==> src/rtl/shift_left_by_1_pkg.sv <==
// Shared constants for the shift-left-by-one pipeline stage.
// Default operand and result widths live here so every user of the stage agrees on them.
package shift_left_by_1_pkg;

    localparam int SHL_IN_W  = 32;
    localparam int SHL_OUT_W = 15;

endpackage : shift_left_by_1_pkg

==> src/rtl/shift_left_by_1_if.sv <==
// Valid/ready operand and result channel of the shift-left-by-one stage.
// The slave modport is the stage itself; the master modport is the upstream/downstream side.
interface shift_left_by_1_if
    import shift_left_by_1_pkg::*;
#(
    parameter int IN_W  = SHL_IN_W,
    parameter int OUT_W = SHL_OUT_W
);

    logic             in_valid;
    logic             in_ready;
    logic [IN_W-1:0]  input_value;
    logic             out_valid;
    logic             out_ready;
    logic [OUT_W-1:0] shifted_output;
    logic             overflow;

    modport slave (
        input  in_valid,
        output in_ready,
        input  input_value,
        output out_valid,
        input  out_ready,
        output shifted_output,
        output overflow
    );

    modport master (
        output in_valid,
        input  in_ready,
        output input_value,
        input  out_valid,
        output out_ready,
        input  shifted_output,
        input  overflow
    );

endinterface : shift_left_by_1_if

==> src/rtl/shift_left_by_1.sv <==
// One-stage pipeline: shifts the operand left by one, truncates to OUT_W bits and
// flags any discarded nonzero bits. Result and flag come only from registers.
module shift_left_by_1
    import shift_left_by_1_pkg::*;
#(
    parameter int IN_W  = SHL_IN_W,
    parameter int OUT_W = SHL_OUT_W
) (
    input logic             clk,
    input logic             rst_n,
    shift_left_by_1_if.slave bus
);

    if (OUT_W < 2 || OUT_W > IN_W) begin : g_bad_width
        $error("shift_left_by_1: OUT_W must satisfy 2 <= OUT_W <= IN_W");
    end

    logic             out_valid_q;
    logic [OUT_W-1:0] result_q;
    logic             overflow_q;

    logic             in_xfer;
    logic [OUT_W-1:0] result_d;
    logic             overflow_d;

    // Skid-free single register: a stalled result blocks new operands, a draining one does not.
    assign bus.in_ready = !out_valid_q || bus.out_ready;
    assign in_xfer      = bus.in_valid && bus.in_ready;

    assign result_d   = {bus.input_value[OUT_W-2:0], 1'b0};
    assign overflow_d = |bus.input_value[IN_W-1:OUT_W-1];

    always_ff @(posedge clk) begin
        if (!rst_n) begin
            out_valid_q <= 1'b0;
            result_q    <= '0;
            overflow_q  <= 1'b0;
        end else if (in_xfer) begin
            out_valid_q <= 1'b1;
            result_q    <= result_d;
            overflow_q  <= overflow_d;
        end else if (bus.out_ready) begin
            out_valid_q <= 1'b0;
        end
    end

    assign bus.out_valid      = out_valid_q;
    assign bus.shifted_output = result_q;
    assign bus.overflow       = overflow_q;

endmodule : shift_left_by_1

==> src/flat_wrapper.sv <==
// flat-port wrapper written by rule: the top's interface ports become plain ports
module shift_left_by_1_flat import shift_left_by_1_pkg::*;
#(
    parameter int IN_W  = SHL_IN_W,
    parameter int OUT_W = SHL_OUT_W
)
  (clk, rst_n, bus_in_valid, bus_in_ready, bus_input_value, bus_out_valid, bus_out_ready, bus_shifted_output, bus_overflow);
  shift_left_by_1_if #(.IN_W(IN_W), .OUT_W(OUT_W)) bus_i ();
  input logic clk;
  input logic rst_n;
  input wire logic [$bits(bus_i.in_valid)-1:0] bus_in_valid;
  output wire logic [$bits(bus_i.in_ready)-1:0] bus_in_ready;
  input wire logic [$bits(bus_i.input_value)-1:0] bus_input_value;
  output wire logic [$bits(bus_i.out_valid)-1:0] bus_out_valid;
  input wire logic [$bits(bus_i.out_ready)-1:0] bus_out_ready;
  output wire logic [$bits(bus_i.shifted_output)-1:0] bus_shifted_output;
  output wire logic [$bits(bus_i.overflow)-1:0] bus_overflow;
  assign bus_i.in_valid = bus_in_valid;
  assign bus_in_ready = bus_i.in_ready;
  assign bus_i.input_value = bus_input_value;
  assign bus_out_valid = bus_i.out_valid;
  assign bus_i.out_ready = bus_out_ready;
  assign bus_shifted_output = bus_i.shifted_output;
  assign bus_overflow = bus_i.overflow;
  shift_left_by_1 #(.IN_W(IN_W), .OUT_W(OUT_W)) u_core (.clk(clk), .rst_n(rst_n), .bus(bus_i));
endmodule
==> config.mk <==
export PLATFORM = ihp-sg13g2
export DESIGN_NAME = shift_left_by_1_flat
export DESIGN_NICKNAME = d
export VERILOG_FILES = /design/src/rtl/shift_left_by_1_pkg.sv /design/src/rtl/shift_left_by_1_if.sv /design/src/rtl/shift_left_by_1.sv /design/src/flat_wrapper.sv
export SDC_FILE = /design/constraint.sdc
export NUM_CORES = 1
export LEC_CHECK = 0
export BUFFER_PORTS_ARGS = -buffer_cell sg13g2_buf_2
export CAP_MARGIN = 20
export CORE_AREA = 24 24 87 90
export DETAILED_ROUTE_END_ITERATION = 16
export DIE_AREA = 0 0 111 114
export PLACE_DENSITY = 0.67
export REMOVE_ABC_BUFFERS = 1
export SLEW_MARGIN = 10
export SYNTH_ARGS = -nofsm -noshare
export SYNTH_HDL_FRONTEND = slang
export SYNTH_SLANG_ARGS = --single-unit
==> constraint.sdc <==
create_clock -name clk -period 1.9 [get_ports clk]
set_clock_uncertainty 0.2 [all_clocks]
set_input_delay 0.19 -clock clk [delete_from_list [all_inputs] [get_ports clk]]
set_output_delay 0.19 -clock clk [all_outputs]
set_load 0.01 [all_outputs]
### Word-level counts from Yosys, hierarchy flattened

Index checks and enable logic that the tools add are counted.

* bits of input ports: 36
* output and inout bits: 18
* register bits: 16
* logic and storage cells: 10

* muxes and demuxes: 2
* reductions and logical operators: 5

Operator list (number)
* $reduce_or 18->1: 1
* $mux 1: 2
* $reduce_bool 2->1: 1
* $logic_and 1x1->1: 1
* $logic_not 1->1: 1
* $logic_or 1x1->1: 1

### Depth between registers and ports, before layout

* depth in word-level cells: 4
* depth in mapped cells: 6
* depth with buffers taken out: 4

### Worst setup path after synthesis

No wires, ideal clock.

* kind: input-to-reg
* start: input bus_out_ready
* end: register u_core.overflow_q (netlist: u_core.bus.overflow)
* arrival time: 659 ps
* setup time: 138 ps
* stages on the path: 5
* setup slack: 903 ps
* required time: 1562 ps
* buffers on the path: 2
* cells stage by stage: nand2b_2 buf_8 nand2_2 buf_8 a221oi_1

* word-level cells in the longest chain between the ends: 2

Ends and longest elaborated chain
* start, declared: RTL line flat_wrapper.sv:15 `input wire logic [$bits(bus_i.out_ready)-1:0] bus_out_ready;`
* $logic_or 1x1->1: RTL line shift_left_by_1.sv:27 `assign bus.in_ready = !out_valid_q || bus.out_ready;`
* $logic_and 1x1->1: RTL line shift_left_by_1.sv:28 `assign in_xfer = bus.in_valid && bus.in_ready;`
* end signal, assigned: RTL line shift_left_by_1.sv:41 `overflow_q <= overflow_d;`
* end, declared: RTL line shift_left_by_1.sv:20 `logic overflow_q;`

No other way between the ends.
A chain may end at the register's enable or synchronous reset.

### Worst setup path after layout

* start: register u_core.out_valid_q (netlist: u_core.bus.out_valid)
* end: output bus_in_ready

* word-level cells in the longest chain between the ends: 2

Ends and longest elaborated chain
* start, declared: RTL line shift_left_by_1.sv:18 `logic out_valid_q;`
* start signal, assigned: RTL line shift_left_by_1.sv:35 `out_valid_q <= 1'b0;`
* start signal, assigned: RTL line shift_left_by_1.sv:39 `out_valid_q <= 1'b1;`
* start signal, assigned: RTL line shift_left_by_1.sv:43 `out_valid_q <= 1'b0;`
* $logic_not 1->1: RTL line shift_left_by_1.sv:27
* $logic_or 1x1->1: RTL line shift_left_by_1.sv:27
* end, declared: RTL line flat_wrapper.sv:12 `output wire logic [$bits(bus_i.in_ready)-1:0] bus_in_ready;`

No other way between the ends.

==> impl_metrics.tcl <==
set metrics [dict create \
    status "finished clean" \
    drive_gt1_share_pct 35.1 \
    r2r_setup_slack_ps 850 \
    syn-instance-count 81 \
    nets 206 \
    cts_resized 0 \
    dominantRegCellSynth "dfrbpq_1" \
    ant_nets 0 \
    required_ps 1510 \
    cts_tree "built" \
    grt_pass1_wl_mm 6.17 \
    cts_buffer_depth 2 \
    drt-metal2-wl_mm 2.34 \
    setup_viol_count_final 0 \
    power_density_mw_per_mm2 317 \
    critPathLaunch "u_core.bus.out_valid" \
    synth_top_area_share_pct 56.7 \
    start_util_pct 36.4 \
    final_util_pct 58.1 \
    die_area_mm2 0.0127 \
    drt_iter0_drc 33 \
    via_per_inst 4.88 \
    crit_type "flop to primary output" \
    tightestPinTransition_ps 163 \
    wire_per_inst_um 23.9 \
    yosysMostFrequentCell "dfrbpq_1" \
    ys_types 16 \
    clock.fmax_mhz 898 \
    grt_usage_pct 4.71 \
    finalCritPeriodShare_pct 58.6 \
    drc 0 \
    clk_pin_slew_ps 50 \
    combPwrFrac_pct 13.8 \
    p_switching_mw 0.117 \
    finalMaxSlewViolations 0 \
    finalSetupTns_ps 0 \
    relSlewSlack_pct 93.5 \
    wirelength_mm 4.02 \
    endpoint "bus_in_ready" \
    grt_max_degree 9 \
    overflow 0 \
    grt_pass1_vias 879 \
    hold_path.class "input pin to flop" \
    yosysWarnings 1 \
    setup.worst_path.start_class "flop" \
    syn_to_final_growth_pct 59.7 \
    synthesis.area_mm2 0.00138 \
    synth_area_leaders "dfrbpq_1 (57%), a21oi_1 (9.8%), nand3_1 (9.2%), nand2_1 (7.9%), buf_8 (3.4%)" \
    antenna_found_initial 0 \
    crit_fanout 7 \
    power_leakage_nw 115 \
    cts_setup_buffers 0 \
    cts_sinks 16 \
    maxCapViolCount 0 \
    io_pins 54 \
    min_period_ps 1110 \
    seqPwrFrac_pct 68.9 \
    io_buffers 52 \
    reg2reg_depth 5 \
    hold_viol 0 \
    r2r-end "u_core.bus.overflow" \
    postSynthAreaPerCell_um2 17.1 \
    synth_seq_cells 16 \
    endpoint_kind "primary output" \
    root_buffer "buf_2" \
    path_cells "nand2b_2, buf_1, buf_2" \
    core_region_area_mm2 0.00380 \
    swShare_pct 16.7 \
    drt_pass1_iterations 4 \
    max_stage_delay_ps 200 \
    die_height_um 114 \
    cp.arrival_ps 720 \
    cts_max_level 2 \
    synth-seq-area-share_pct 56.7 \
    highest_layer "Metal4" \
    metal3_length_mm 1.63 \
    yosys.area.top_type "dfrbpq_1" \
    clkPwrFrac_pct 17.2 \
    rows 16 \
    clk_latency_ps 180 \
    rsz0062_at_grt "false" \
    diodes 0 \
    drv_fanout 0 \
    dp_hpwl_mm 3.41 \
    place.gp.congestion 0.547 \
    ir_worst_vdd_v 0.00184 \
    vias 820 \
    r2r_start "u_core.bus.out_valid" \
    p_int_mw 0.583 \
    yosys-top-cells-count "dfrbpq_1 (16), a21oi_1 (15), nand2_1 (15)" \
    taps 0 \
    route.metal4.wl_um 45 \
    cts_buffers 5 \
    die-width_um 111 \
    slowest_stage "dfrbpq_1" \
]
-- worst max-delay path: cells and delay by family (launching register included) --
| family | cells | cell delay, ps |
|---|---|---|
| buf+inv | 2 | 260 |
| simple gates | 1 | 90 |
| flops | 1 | 200 |
-- cell type report --
class / count / area (µm²)
multi-input cells: 53 / 481
clock buffers: 5 / 45.4
inverters: 3 / 16.3
tie cells: 17 / 123
flip-flops and latches: 16 / 784
repair buffers: 74 / 758
fillers: 206 / 1590
-- through the flow --
stage                     hold WS [ps]  setup WS (ps)  instances  power (mW)  instance area (µm²)
after floorplan                   93.3            793         89       0.515                 1400
after global placement            86.9            760        149       0.565                 1930
after detailed placement          91.7            736        149       0.567                 1930
after CTS                         15.5            768        168       0.705                 2210
after global routing              19.4            703        168       0.731                 2210
final                             20.5            786        168       0.699                 2210
-- timing repair --
action	in CTS	in global routing
hold buffers	14	0
endpoints found under the setup margin	0	0
endpoints found under the hold margin	14	0
-- per-layer routing --
layer,GRT usage [%],vias to the layer above
Metal1,-,446
Metal2,13.0,363
Metal3,6.73,11
Metal4,0,0
Metal5,0,-
-- placed cells by master (no fill, tap or decap) --
cell,synthesis,layout
a21oi_1,15,15
a221oi_1,1,1
buf_1,3,8
buf_2,2,57
dfrbpq_1,16,16
dlygate4sd3_1,0,14
inv_1,3,3
nand2_1,15,15
nand2_2,1,1
nand2b_2,1,1
nand3_1,14,14
nor3_1,2,2
nor4_1,2,2
or4_1,2,2
tiehi,1,16
tielo,1,1
-- power groups by stage --
| stage | sequential, mW | combinational, mW | clock, mW |
|---|---|---|---|
| 2_1_floorplan | 0.491 | 0.0236 | 0 |
| 3_3_place_gp | 0.488 | 0.0776 | 0 |
| 3_5_place_dp | 0.488 | 0.0792 | 0 |
| 4_1_cts | 0.482 | 0.0969 | 0.126 |
| 5_1_grt | 0.482 | 0.107 | 0.141 |
| 6_report | 0.482 | 0.0967 | 0.121 |
-- cells by family after synthesis --
logic type	after synthesis	share of synthesized area [%]
AO/OA/AOI/OAI	16	10.9
other	2	1.05
flip-flops	16	56.7
AND/OR/NAND/NOR	37	23.9
buffers and inverters	10	7.48
-- sequential cells by signal, summed over array words and instances, names as in the netlist --
signal                     flops
u_core.bus.out_valid           1
u_core.bus.overflow            1
u_core.bus.shifted_output     14
-- worst min path at each step --
stage,from,endpoint,slack [ps],cells past startpoint
floorplan,bus_in_valid,u_core.bus.out_valid,90,2
global placement,u_core.bus.shifted_output[9],u_core.bus.shifted_output[9],90,2
detailed placement,u_core.bus.shifted_output[10],u_core.bus.shifted_output[10],90,2
CTS,rst_n,u_core.bus.shifted_output[11],20,3
global route,rst_n,u_core.bus.shifted_output[11],20,3
finish,rst_n,u_core.bus.shifted_output[11],20,3
(Power assumes the default switching activity.)
